`src/rtl/codec_cfg_pkg.sv`:
```
// Shared types and constants for the codec configuration sequencer.
// Holds the FSM state encoding, the init table entry layout, the WM8731
// register indices used by the init table and the default device address.
package codec_cfg_pkg;

    typedef enum logic [3:0] {
        IDLE,
        LOAD,
        REQ,
        WAIT,
        GAP,
        READY,
        RT_REQ,
        RT_WAIT,
        ERR
    } state_t;

    typedef struct packed {
        logic [7:0] reg_addr;
        logic [7:0] data;
    } cfg_entry_t;

    // WM8731 register indices
    localparam logic [7:0] REG_LLINE_IN     = 8'h00;
    localparam logic [7:0] REG_RLINE_IN     = 8'h01;
    localparam logic [7:0] REG_LHP_OUT      = 8'h02;
    localparam logic [7:0] REG_RHP_OUT      = 8'h03;
    localparam logic [7:0] REG_ANALOG_PATH  = 8'h04;
    localparam logic [7:0] REG_DIGITAL_PATH = 8'h05;
    localparam logic [7:0] REG_POWER_DOWN   = 8'h06;
    localparam logic [7:0] REG_INTERFACE    = 8'h07;
    localparam logic [7:0] REG_SAMPLING     = 8'h08;
    localparam logic [7:0] REG_ACTIVE       = 8'h09;
    localparam logic [7:0] REG_RESET        = 8'h0F;

    // 7-bit address 0x1A with R/W=0
    localparam logic [7:0] DEFAULT_DEV_ADDR = 8'h34;

endpackage

```
`src/rtl/codec_cfg_rom.sv`:
```
// Power-up register table for the codec. Pure combinational lookup from
// entry index to (register, data); indices past the table return zeros.
module codec_cfg_rom
    import codec_cfg_pkg::*;
(
    input  logic [7:0] idx,
    output cfg_entry_t entry
);

    // Table lookup; reset first, activate last so the codec powers up configured
    always_comb begin
        entry = '{reg_addr: 8'h00, data: 8'h00};
        case (idx)
            8'd0:    entry = '{reg_addr: REG_RESET,        data: 8'h00};
            8'd1:    entry = '{reg_addr: REG_LLINE_IN,     data: 8'h17};
            8'd2:    entry = '{reg_addr: REG_RLINE_IN,     data: 8'h17};
            8'd3:    entry = '{reg_addr: REG_LHP_OUT,      data: 8'h79};
            8'd4:    entry = '{reg_addr: REG_RHP_OUT,      data: 8'h79};
            8'd5:    entry = '{reg_addr: REG_ANALOG_PATH,  data: 8'h12};
            8'd6:    entry = '{reg_addr: REG_DIGITAL_PATH, data: 8'h00};
            8'd7:    entry = '{reg_addr: REG_POWER_DOWN,   data: 8'h00};
            8'd8:    entry = '{reg_addr: REG_INTERFACE,    data: 8'h42};
            8'd9:    entry = '{reg_addr: REG_SAMPLING,     data: 8'h00};
            8'd10:   entry = '{reg_addr: REG_ACTIVE,       data: 8'h01};
            default: entry = '{reg_addr: 8'h00, data: 8'h00};
        endcase
    end

endmodule

```
`src/rtl/codec_cfg_sequencer.sv`:
```
// Codec configuration sequencer: walks the init table through i2c_write,
// inserting a settle gap between entries, then arbitrates i2c_write for one
// runtime requester (volume/mute updates).
// Optional build macro CODEC_CFG_TIMEOUT_EN adds an i2c_done watchdog that
// drops into ERR and raises the sticky err flag.
//
// Handshakes:
//   i2c_write is a one-cycle request; operands are held from LOAD (or the
//   READY latch) until the one-cycle i2c_done pulse. rt_req is a level held
//   by the requester until rt_ack, which pulses for one cycle the cycle after
//   i2c_done; rt_req must be low the cycle after rt_ack.
module codec_cfg_sequencer
    import codec_cfg_pkg::*;
#(
    parameter int         NUM_ENTRIES    = 11,
    parameter logic [7:0] DEV_ADDR       = DEFAULT_DEV_ADDR,
    parameter int         GAP_CYCLES     = 1000,
    parameter int         TIMEOUT_CYCLES = 1000000
) (
    input  logic       sys_clk,
    input  logic       sys_rst_n,
    input  logic       start,
    output logic       busy,
    output logic       init_done,
    output logic       err,
    input  logic       rt_req,
    input  logic [7:0] rt_reg,
    input  logic [7:0] rt_data,
    output logic       rt_ack,
    output logic       i2c_write,
    output logic [7:0] i2c_addr,
    output logic [7:0] i2c_register,
    output logic [7:0] i2c_data,
    input  logic       i2c_done
);

    localparam logic [7:0]  LAST_IDX = 8'(NUM_ENTRIES - 1);
    localparam logic [31:0] GAP_LAST = 32'(GAP_CYCLES - 1);

    state_t      state, state_next;
    logic [7:0]  idx, idx_next;
    logic [31:0] gap_cnt, gap_next;
    logic        load_rom, load_rt, ack_next, set_err, clr_err;
    logic        err_q;
    logic        timeout_hit;
    cfg_entry_t  rom_entry;

    codec_cfg_rom u_rom (
        .idx   (idx),
        .entry (rom_entry)
    );

`ifdef CODEC_CFG_TIMEOUT_EN
    localparam logic [31:0] TIMEOUT_LAST = 32'(TIMEOUT_CYCLES - 1);
    logic [31:0] to_cnt;

    // Watchdog: counts cycles spent waiting for i2c_done, restarts on each wait
    always_ff @(posedge sys_clk or negedge sys_rst_n) begin
        if (!sys_rst_n) begin
            to_cnt <= 32'd0;
        end else if (state == WAIT || state == RT_WAIT) begin
            if (to_cnt != '1) to_cnt <= to_cnt + 32'd1;
        end else begin
            to_cnt <= 32'd0;
        end
    end

    assign timeout_hit = (state == WAIT || state == RT_WAIT) && (to_cnt >= TIMEOUT_LAST);
`else
    logic unused_timeout_cfg;
    assign unused_timeout_cfg = ^32'(TIMEOUT_CYCLES);
    assign timeout_hit        = 1'b0;
`endif

    // Next-state logic; i2c_done is checked before the watchdog so done wins a tie
    always_comb begin
        state_next = state;
        idx_next   = idx;
        gap_next   = gap_cnt;
        load_rom   = 1'b0;
        load_rt    = 1'b0;
        ack_next   = 1'b0;
        set_err    = 1'b0;
        clr_err    = 1'b0;
        case (state)
            IDLE: begin
                if (start) begin
                    idx_next   = 8'd0;
                    state_next = LOAD;
                end
            end
            LOAD: begin
                load_rom   = 1'b1;
                state_next = REQ;
            end
            REQ: state_next = WAIT;
            WAIT: begin
                if (i2c_done) begin
                    if (idx == LAST_IDX) begin
                        state_next = READY;
                    end else if (GAP_CYCLES == 0) begin
                        idx_next   = idx + 8'd1;
                        state_next = LOAD;
                    end else begin
                        gap_next   = 32'd0;
                        state_next = GAP;
                    end
                end else if (timeout_hit) begin
                    set_err    = 1'b1;
                    state_next = ERR;
                end
            end
            GAP: begin
                if (gap_cnt >= GAP_LAST) begin
                    gap_next   = 32'd0;
                    idx_next   = idx + 8'd1;
                    state_next = LOAD;
                end else if (gap_cnt != '1) begin
                    gap_next = gap_cnt + 32'd1;
                end
            end
            READY: begin
                // start wins over a pending runtime request; rt_ack high means
                // the requester is still dropping its previous request
                if (start) begin
                    idx_next   = 8'd0;
                    state_next = LOAD;
                end else if (rt_req && !rt_ack) begin
                    load_rt    = 1'b1;
                    state_next = RT_REQ;
                end
            end
            RT_REQ: state_next = RT_WAIT;
            RT_WAIT: begin
                if (i2c_done) begin
                    ack_next   = 1'b1;
                    state_next = READY;
                end else if (timeout_hit) begin
                    set_err    = 1'b1;
                    state_next = ERR;
                end
            end
            ERR: begin
                if (start) begin
                    clr_err    = 1'b1;
                    idx_next   = 8'd0;
                    state_next = LOAD;
                end
            end
            default: state_next = IDLE;
        endcase
    end

    // State, table index, gap counter and the registered ack/err flags
    always_ff @(posedge sys_clk or negedge sys_rst_n) begin
        if (!sys_rst_n) begin
            state   <= IDLE;
            idx     <= 8'd0;
            gap_cnt <= 32'd0;
            rt_ack  <= 1'b0;
            err_q   <= 1'b0;
        end else begin
            state   <= state_next;
            idx     <= idx_next;
            gap_cnt <= gap_next;
            rt_ack  <= ack_next;
            if (set_err)      err_q <= 1'b1;
            else if (clr_err) err_q <= 1'b0;
        end
    end

    // Operand registers for i2c_write; only loaded in LOAD or on a READY accept
    always_ff @(posedge sys_clk or negedge sys_rst_n) begin
        if (!sys_rst_n) begin
            i2c_addr     <= DEV_ADDR;
            i2c_register <= 8'h00;
            i2c_data     <= 8'h00;
        end else begin
            i2c_addr <= DEV_ADDR;
            if (load_rom) begin
                i2c_register <= rom_entry.reg_addr;
                i2c_data     <= rom_entry.data;
            end else if (load_rt) begin
                i2c_register <= rt_reg;
                i2c_data     <= rt_data;
            end
        end
    end

    assign busy      = !(state inside {IDLE, READY, ERR});
    assign init_done = state inside {READY, RT_REQ, RT_WAIT};
    assign i2c_write = (state == REQ) || (state == RT_REQ);
    assign err       = err_q;

endmodule

```
`config.mk`:
```
export PLATFORM = asap7
export DESIGN_NAME = codec_cfg_sequencer
export DESIGN_NICKNAME = d
export VERILOG_FILES = /design/src/rtl/codec_cfg_pkg.sv /design/src/rtl/codec_cfg_rom.sv /design/src/rtl/codec_cfg_sequencer.sv
export SDC_FILE = /design/constraint.sdc
export NUM_CORES = 1
export LEC_CHECK = 0
export BUFFER_PORTS_ARGS = -buffer_cell BUFx2_ASAP7_75t_R
export CORE_MARGIN = 1.2
export CORE_UTILIZATION = 41
export CORNER = TC
export CTS_CLUSTER_DIAMETER = 30
export DETAILED_ROUTE_END_ITERATION = 7
export HOLD_SLACK_MARGIN = 15.0
export PLACE_DENSITY = 0.75
export SETUP_SLACK_MARGIN = 2.0
export SYNTH_ARGS = -nofsm -noshare
export SYNTH_HDL_FRONTEND = slang
export SYNTH_SLANG_ARGS = --single-unit
```
`constraint.sdc`:
```
# times in ps, capacitances in fF
create_clock -name sys_clk -period 681 [get_ports sys_clk]
set_input_delay 102.15 -clock sys_clk [delete_from_list [all_inputs] [get_ports sys_clk]]
set_output_delay 102.15 -clock sys_clk [all_outputs]
set_load 5 [all_outputs]
```
* After elaboration in Yosys (flattened, before gate mapping)
Memories as Yosys holds them, arrays and structs flattened. Index checks and enable logic that the tools add are counted.
Cells by class: $add $sub $neg 2, magnitude comparators 1, equal/unequal tests 18, multiplexer cells 30, reduce and logical (&&, ||, !) cells 16
Operators by type and width (number):
- $mux 32 | 4
- $pmux 32 s2 | 1
- $mux 8 | 6
- $add 32x1->32 const B | 1
- $ge 32x10->1 const B | 1
- $ne 32x32->1 const B | 1
- $pmux 4 s8 | 1
- $mux 4 | 6
- $eq 4x3->1 const B | 4
- $mux 16 | 1
- $pmux 8 s2 | 1
- $mux 1 | 10
- $add 8x1->8 const B | 1
- $eq 4x2->1 const B | 2
- $eq 8x4->1 const B | 1
- $logic_not 4->1 | 2
- $ne 2x2->1 const B | 4
- $ne 3x3->1 const B | 2
- $reduce_bool 2->1 | 3
- $reduce_bool 3->1 | 2
- $reduce_and 5->1 | 1
- $eq 4x1->1 const B | 1
- $eq 4x4->1 const B | 1
- $ne 2x1->1 const B | 2
- other kinds (7) | 8
Word-level totals: register bits after elaboration 62, ROM bits 176, input bits 21, output and inout port bits 29, word-level logic and storage cells 75, memories 1
Memory list:
- (no name shown) | words 16, width 11, read ports 1, clocked after Yosys merged registers in 0, write ports 0, RTL line codec_cfg_rom.sv:13 | case (idx)

* Longest topological paths before layout
Gate-level depths: netlist of the first run.
depth after elaboration 7, depth in mapped cells 7, depth with buffers taken out 5

* Hierarchy
Synthesis of the first run repeated with hierarchy kept, for this count alone.
Second synthesis, totals: cell total of the unflattened synthesis 320, area, all modules 39.628 µm²
By module, submodules not included:
- codec_cfg_sequencer | instances 1, cells each 271, area each 34.744 µm², sequential area each 14.405 µm²
- codec_cfg_rom | instances 1, cells each 49, area each 4.884 µm², sequential area each 0.000 µm²

* Worst setup path before layout of the first run
No wires, ideal clock.
kind register to register, start point reg gap_cnt[1], end point reg gap_cnt[9], setup time 28.6 ps, arrival 251.5 ps, required time 652.4 ps, slack 400.9 ps, cell stages (with the launch flop) 6, path buffers 0, period minus slack after synthesis 280.1 ps, path through DFFASRHQNx1 > OR3x2 > OR3x1 > OR4x1 > OR4x1 > AOI22x1
On the way: longest elaborated chain between the ends 4, elaborated cells on any way between the ends 8, classes of those cells add/sub (1); order compare (1); eq/ne (2); mux (3); reduce/logical (1)
Ends and longest elaborated chain:
- from (decl) | RTL line codec_cfg_sequencer.sv:42 | logic [31:0] gap_cnt, gap_next;
- from (signal assigned) | RTL line codec_cfg_sequencer.sv:165 | gap_cnt <= gap_next;
- $add 32x1->32 | RTL line codec_cfg_sequencer.sv:119 | gap_next = gap_cnt + 32'd1;
- $mux 32 | RTL line codec_cfg_sequencer.sv:118 | end else if (gap_cnt != '1) begin
- $mux 32 | RTL line codec_cfg_sequencer.sv:114 | if (gap_cnt >= GAP_LAST) begin
- $pmux 32 s2 | RTL line codec_cfg_sequencer.sv:85 | case (state)
Parallel ways exist; a longest one is shown, timed or not. The select of a mux whose other input is x is not followed. A chain may end at the register's enable or synchronous reset.

* Worst setup path after layout of the first run
start point reg state[0], end point out busy
On the way: longest elaborated chain between the ends 3, elaborated cells on any way between the ends 5, classes of those cells eq/ne (2); reduce/logical (3)
Ends and longest elaborated chain:
- from (decl) | RTL line codec_cfg_sequencer.sv:40 | state_t state, state_next;
- from (signal assigned) | RTL line codec_cfg_sequencer.sv:163 | state <= state_next;
- $eq 4x3->1, or another cell as far along | RTL line codec_cfg_sequencer.sv:190 | assign busy = !(state inside {IDLE, READY, ERR});
- $reduce_bool 3->1 * | RTL line codec_cfg_sequencer.sv:190
- $logic_not 1->1 * | RTL line codec_cfg_sequencer.sv:190
- to (decl) | RTL line codec_cfg_sequencer.sv:23 | output logic busy,
Mark *: on every way between the ends. The rest lies on a longest branch, timed or not.

==> results of run 1 <==
## registers in the layout (all words and copies together), names as in the netlist
| signal | cells |
|---|---|
| gap_cnt | 10 |
| i2c_data | 8 |
| i2c_register | 8 |
| idx | 8 |
| state | 3 |
| rt_ack | 1 |
## Yosys cell counts, drive strengths merged
master	count	area (um^2)
DFFASRHQN	38	14.41
INV	31	1.371
BUF	22	1.895
AND2	18	1.691
NOR2	15	1.312
NAND2	14	1.225
OA21	14	1.429
AND3	13	1.137
AO21	13	1.152
OR3	13	1.152
OR4	10	1.050
AO32	7	0.8165
OA211	7	0.8165
OR2	6	0.5540
AOI22	5	0.7290
OAI21	5	0.5832
XNOR2	5	0.8456
OR5	4	0.4666
AND4	3	0.3062
AOI21	3	0.3499
AO221	2	0.2916
OA33	2	0.2916
AND5	1	0.1166
AOI211	1	0.1750
OA22	1	0.1458
OAI22	1	0.1458
TIEHI	1	0.04374
TIELO	1	0.04374
XOR2	1	0.1604
## per-layer routing
| metal | up-vias | GRT usage (%) |
|---|---|---|
| M6 | 0 | 0 |
| M4 | 32 | 1.648 |
| M2 | 1371 | 13.77 |
| M5 | 0 | 2.307 |
| M3 | 188 | 11.82 |
| M1 | 968 | - |
| M7 | - | 0 |
## worst paths after layout
path / from / to / slack [ps]
worst max-delay path: state[0] / busy / 311
worst max register to register: state[1] / i2c_data[0] / 344
min in group asynchronous: sys_rst_n / i2c_data[7] / 75
worst min register to register: i2c_data[6] / i2c_data[6] / 56
worst min-delay path: i2c_data[6] / i2c_data[6] / 56
max in group asynchronous: sys_rst_n / gap_cnt[0] / 565
## layout make-up
cell class | instances | area, um^2
clock inverters | 1 | 0.07290
multi-input cells | 164 | 16.94
well taps | 66 | 1.925
inverters | 31 | 1.371
clock buffers | 6 | 0.5395
flip-flops and latches | 38 | 14.41
fillers | 412 | 41.09
tie cells | 47 | 2.056
repair buffers | 40 | 2.916
## cells by family after synthesis
logic type | count (synthesis) | share of synthesized area, %
simple gates | 97 | 25.97
compound gates | 61 | 19.96
buf+inv | 53 | 9.412
flops | 38 | 41.51
xor+xnor | 6 | 2.899
other cells | 2 | 0.2521
## per-stage QoR
| stage | area, um^2 | cells | util [%] |
|---|---|---|---|
| final | 40.23 | 393 | 49.47 |
| after global routing | 40.23 | 393 | 49.47 |
| after CTS | 40.23 | 393 | 49.47 |
| after detailed placement | 39.61 | 386 | 48.72 |
| after global placement | 39.61 | 386 | 48.72 |
| after floorplan | 36.67 | 302 | - |
## power by group through the flow
stage	logic (uW)	clock network [uW]	registers, uW
6_report	169	34.0	101
2_1_floorplan	150	0	94.1
5_1_grt	176	36.9	102
4_1_cts	169	34.9	100
3_3_place_gp	167	0	102
3_5_place_dp	168	0	102
==> results.json, run 1 <==
{
  "status": "finished, final reports clean",
  "top_layer": "M5",
  "max_clock_freq_mhz": 2704,
  "timing.critical_path.buf_inv": 1,
  "fin_tns_setup_ps": 0,
  "cts_root_buffer": "BUFx2",
  "via_count": 2559,
  "num_io_pins": 50,
  "cp.arrival_ps": 268,
  "slew_violations": 0,
  "cts.sinks": 38,
  "overflow": 0,
  "power_uw": 303.3,
  "nNetsFinal": 348,
  "clock_skew_ps": 6.174,
  "reg2reg_depth": 5,
  "netlist_area_um2": 34.70,
  "worst_pin_slew_ps": 182.3,
  "min_period_ps": 369.9,
  "dr.pass1.iters": 4,
  "ctsResizeCount": 0,
  "hold_slack_ps": 55.50,
  "clkPwrFrac_pct": 11.2,
  "postCtsSetupBuffers": 0,
  "yosysSeqAreaShare_pct": 41.51,
  "ys.warnings.count": 1,
  "post_route_cells_drive_above_1_share_pct": 31.50,
  "path_depth": 3,
  "cts_buffers": 5,
  "antenna_cells": 0,
  "ys_ff_latch": 38,
  "comb_power_share_pct": 55.6,
  "drcViolationCount": 0,
  "cp_top_family": "flip-flops",
  "h-tree-depth": 2,
  "cts_tree": "done",
  "layout_common_cells": "BUFx2, TIEHIx1, DFFASRHQNx1",
  "cts.path.max_buffers": 2,
  "hold_viol": 0,
  "core-area_um2": 81.31,
  "wl_m4_um": 68,
  "die-area_um2": 134.5,
  "gp_congestion": 0.5581,
  "required_ps": 579,
  "avgSynthCellArea_um2": 0.1350,
  "p_sw_share_pct": 44.65,
  "grt.total_usage_pct": 6.030,
  "crit_path_max_fanout": 11,
  "worstSetupPathType": "register to output port",
  "wl_m2_um": 251,
  "io_buffers": 40,
  "cts_hold_buffers": 0,
  "fp-row-count": 33,
  "drt_iter0_markers": 63,
  "slowest_delay_ps": 99,
  "dieHeight_um": 11.60,
  "power.net_switching_uw": 135.4,
  "post-route-period-util_pct": 54.32,
  "drt-total-wl_um": 657,
  "wl_per_cell_um": 1.672,
  "clk_transition_reported_paths_ps": 36,
  "fin_ws_ps": 311.1,
  "grt_max_degree": 39,
  "rsz0062_at_grt": "false",
  "whs_path_depth": 1,
  "cp_slowest_cell": "DFFASRHQNx1",
  "final_common_cell": "BUFx2",
  "m3_wirelength_um": 307,
  "critPathCaptureType": "output port",
  "irDropWorstVdd_v": 0.001686,
  "grt_pass1_vias": 2317,
  "p_seq_share_pct": 33.2,
  "dp_hpwl_um": 496.3,
  "min_path_type": "register to register",
  "pre_cts_ws_ps": 350.1,
  "powerDensity_nw_per_um2": 7540,
  "syn2layout_area_growth_pct": 15.93,
  "clk_latency_ps": 53,
  "grt_pass1_wl_mm": 1.086,
  "start_kind": "register",
  "ys_types": 39,
  "relSlewSlack_pct": 43.04,
  "setup_viol": 0,
  "vias_per_cell": 6.511,
  "p_leak_uw": 0.02795,
  "cp_cell_sequence": "NOR2x1 -> OAI21x1 -> BUFx2",
  "start_util_pct": 42.67,
  "die_w_um": 11.60,
  "max_cap_viol_count": 0,
  "p_int_uw": 167.9,
  "ant_nets": 0,
  "synthCells": 257
}
Power figures use the tool's default switching activity.
==> inputs of run 2 (changes only) <==
==> constraint.sdc (replaced) <==
# times in ps, capacitances in fF
create_clock -name sys_clk -period 370 [get_ports sys_clk]
set_input_delay 55.5 -clock sys_clk [delete_from_list [all_inputs] [get_ports sys_clk]]
set_output_delay 55.5 -clock sys_clk [all_outputs]
set_load 5 [all_outputs]
==> results.json, run 2 (synthesis gave the netlist of run 1 again) <==
{
  "ant_nets": 0,
  "cts_root_buffer": "BUFx2",
  "critPathLaunch": "state[0]",
  "post-route-period-util_pct": 87.43,
  "reg2reg_depth": 5,
  "largest_reg_flops": 10,
  "p_seq_share_pct": 32.2,
  "grt_max_degree": 39,
  "ctsResizeCount": 0,
  "h-tree-depth": 2,
  "grt_pass1_wl_mm": 1.138,
  "clk_transition_reported_paths_ps": 34,
  "antenna_cells": 0,
  "start_kind": "register",
  "regToRegSetupSlack_ps": 51,
  "cp.arrival_ps": 268,
  "r2r-end": "gap_cnt[4]",
  "die_w_um": 11.60,
  "die-area_um2": 134.5,
  "drcViolationCount": 0,
  "grt.m3_usage_pct": 11.84,
  "slowest_delay_ps": 100,
  "clock_skew_ps": 6.721,
  "cts_tree": "done",
  "critPathCaptureType": "output port",
  "fin_tns_setup_ps": 0,
  "required_ps": 315,
  "crit_path_max_fanout": 11,
  "hold_end": "rt_ack",
  "cp_top_family": "flip-flops",
  "cts_buffers": 5,
  "status": "finished, final reports clean",
  "layout_common_cells": "BUFx2, TIEHIx1, DFFASRHQNx1",
  "grtUsagem4_pct": 1.412,
  "top_register": "gap_cnt",
  "clk_latency_ps": 53,
  "worstSetupPathType": "register to output port",
  "p_leak_uw": 0.02895,
  "slew_violations": 0,
  "num_io_pins": 50,
  "timing.critical_path.buf_inv": 1,
  "post_route_cells_drive_above_1_share_pct": 32.53,
  "min_period_ps": 323.5,
  "fill_cells": 447,
  "hold_viol": 0,
  "io_buffers": 40,
  "clkPwrFrac_pct": 10.6,
  "dr.pass1.iters": 3,
  "gr-usage-m2_pct": 15.48,
  "drt-total-wl_um": 675,
  "grt_pass1_vias": 2369,
  "cp_cell_sequence": "NOR2x1 -> OAI21x1 -> BUFx2",
  "overflow": 0,
  "worst_pin_slew_ps": 172.3,
  "max_clock_freq_mhz": 3091,
  "irDropWorstVdd_v": 0.003496,
  "powerDensity_nw_per_um2": 13780,
  "dieHeight_um": 11.60,
  "start_util_pct": 42.67,
  "via_count": 2590,
  "vias_per_cell": 6.508,
  "syn2layout_area_growth_pct": 17.23,
  "comb_power_share_pct": 57.2,
  "whs_path_depth": 2,
  "wl_per_cell_um": 1.696,
  "final_common_cell": "BUFx2",
  "relSlewSlack_pct": 46.15,
  "grt.total_usage_pct": 6.287,
  "rr_startpoint": "state[0]",
  "postCtsSetupBuffers": 0,
  "p_sw_share_pct": 44.42,
  "p_int_uw": 311.6,
  "max_cap_viol_count": 0,
  "busiest_layer": "M2",
  "setup_viol": 0,
  "core-area_um2": 81.31,
  "nNetsFinal": 354,
  "cp_slowest_cell": "DFFASRHQNx1",
  "min_path_type": "primary input to register",
  "cts.path.max_buffers": 2,
  "dp_hpwl_um": 512.7,
  "fp-row-count": 33,
  "cts.sinks": 38,
  "cts_hold_buffers": 0,
  "post_dp_cell_area_um2": 40.14,
  "rsz0062_at_grt": "false",
  "power.net_switching_uw": 249.1,
  "design_area_um2": 40.68,
  "hp-start": "i2c_done",
  "gp_congestion": 0.5506,
  "drt_iter0_markers": 74
}
-- run 2: changes by cell type in the layout (fill, tap and decap cells not counted), sizes merged --
cell	delta
BUF	+6
INV	-1
-- run 2: layout make-up --
cell class | count | area [um^2] | share of cell area, %
Inverter | 31 | 1.371 | 3.369
Clock buffer | 6 | 0.5395 | 1.326
Tie cell | 47 | 2.056 | 5.054
Timing Repair Buffer | 46 | 3.441 | 8.459
Tap cell | 66 | 1.925 | 4.731
Multi-Input combinational cell | 164 | 16.94 | 41.65
Sequential cell | 38 | 14.41 | 35.41
-- run 2: power by group through the flow --
stage          clock network, uW  logic [uW]  registers (uW)
6_report                    59.4         321             181
5_1_grt                     64.4         335             183
4_1_cts                     60.4         321             181
3_5_place_dp                   0         320             184
3_3_place_gp                   0         318             183
2_1_floorplan                  0         276             173
-- run 2: how the worst max path moves through the flow --
stage / to / cells after the start
global placement: gap_cnt[4] / 5
detailed placement: gap_cnt[4] / 5
floorplan: gap_cnt[9] / 5
CTS: busy / 3
global route: busy / 3
finish: busy / 3
-- run 2: worst register-to-register path, stage delays in order (launching register included) --
cell	delay (ps)
DFFASRHQNx1	100
INVx1	39
AND4x1	36
AND3x1	57
OR2x2	42
AO221x1	29
-- run 2: layer usage --
layer	routed length (um)	vias to the layer above
M7	0	-
M4	69	31
M1	-	979
M2	256	1394
M3	322	186
M5	27	0
M6	0	0
-- run 2: through the flow --
step                worst slack [ps]  total power (uW)  hold slack [ps]  util [%]  instances
floorplan                      89.95             449.0            34.34         -        302
global placement               71.43             501.3            56.87     49.36        392
detailed placement             63.01             504.5            57.46     49.36        392
CTS                            47.57             562.4            18.23     50.03        398
global route                   31.82             582.8            15.62     50.03        398
finish                         46.51             560.7            18.65     50.03        398
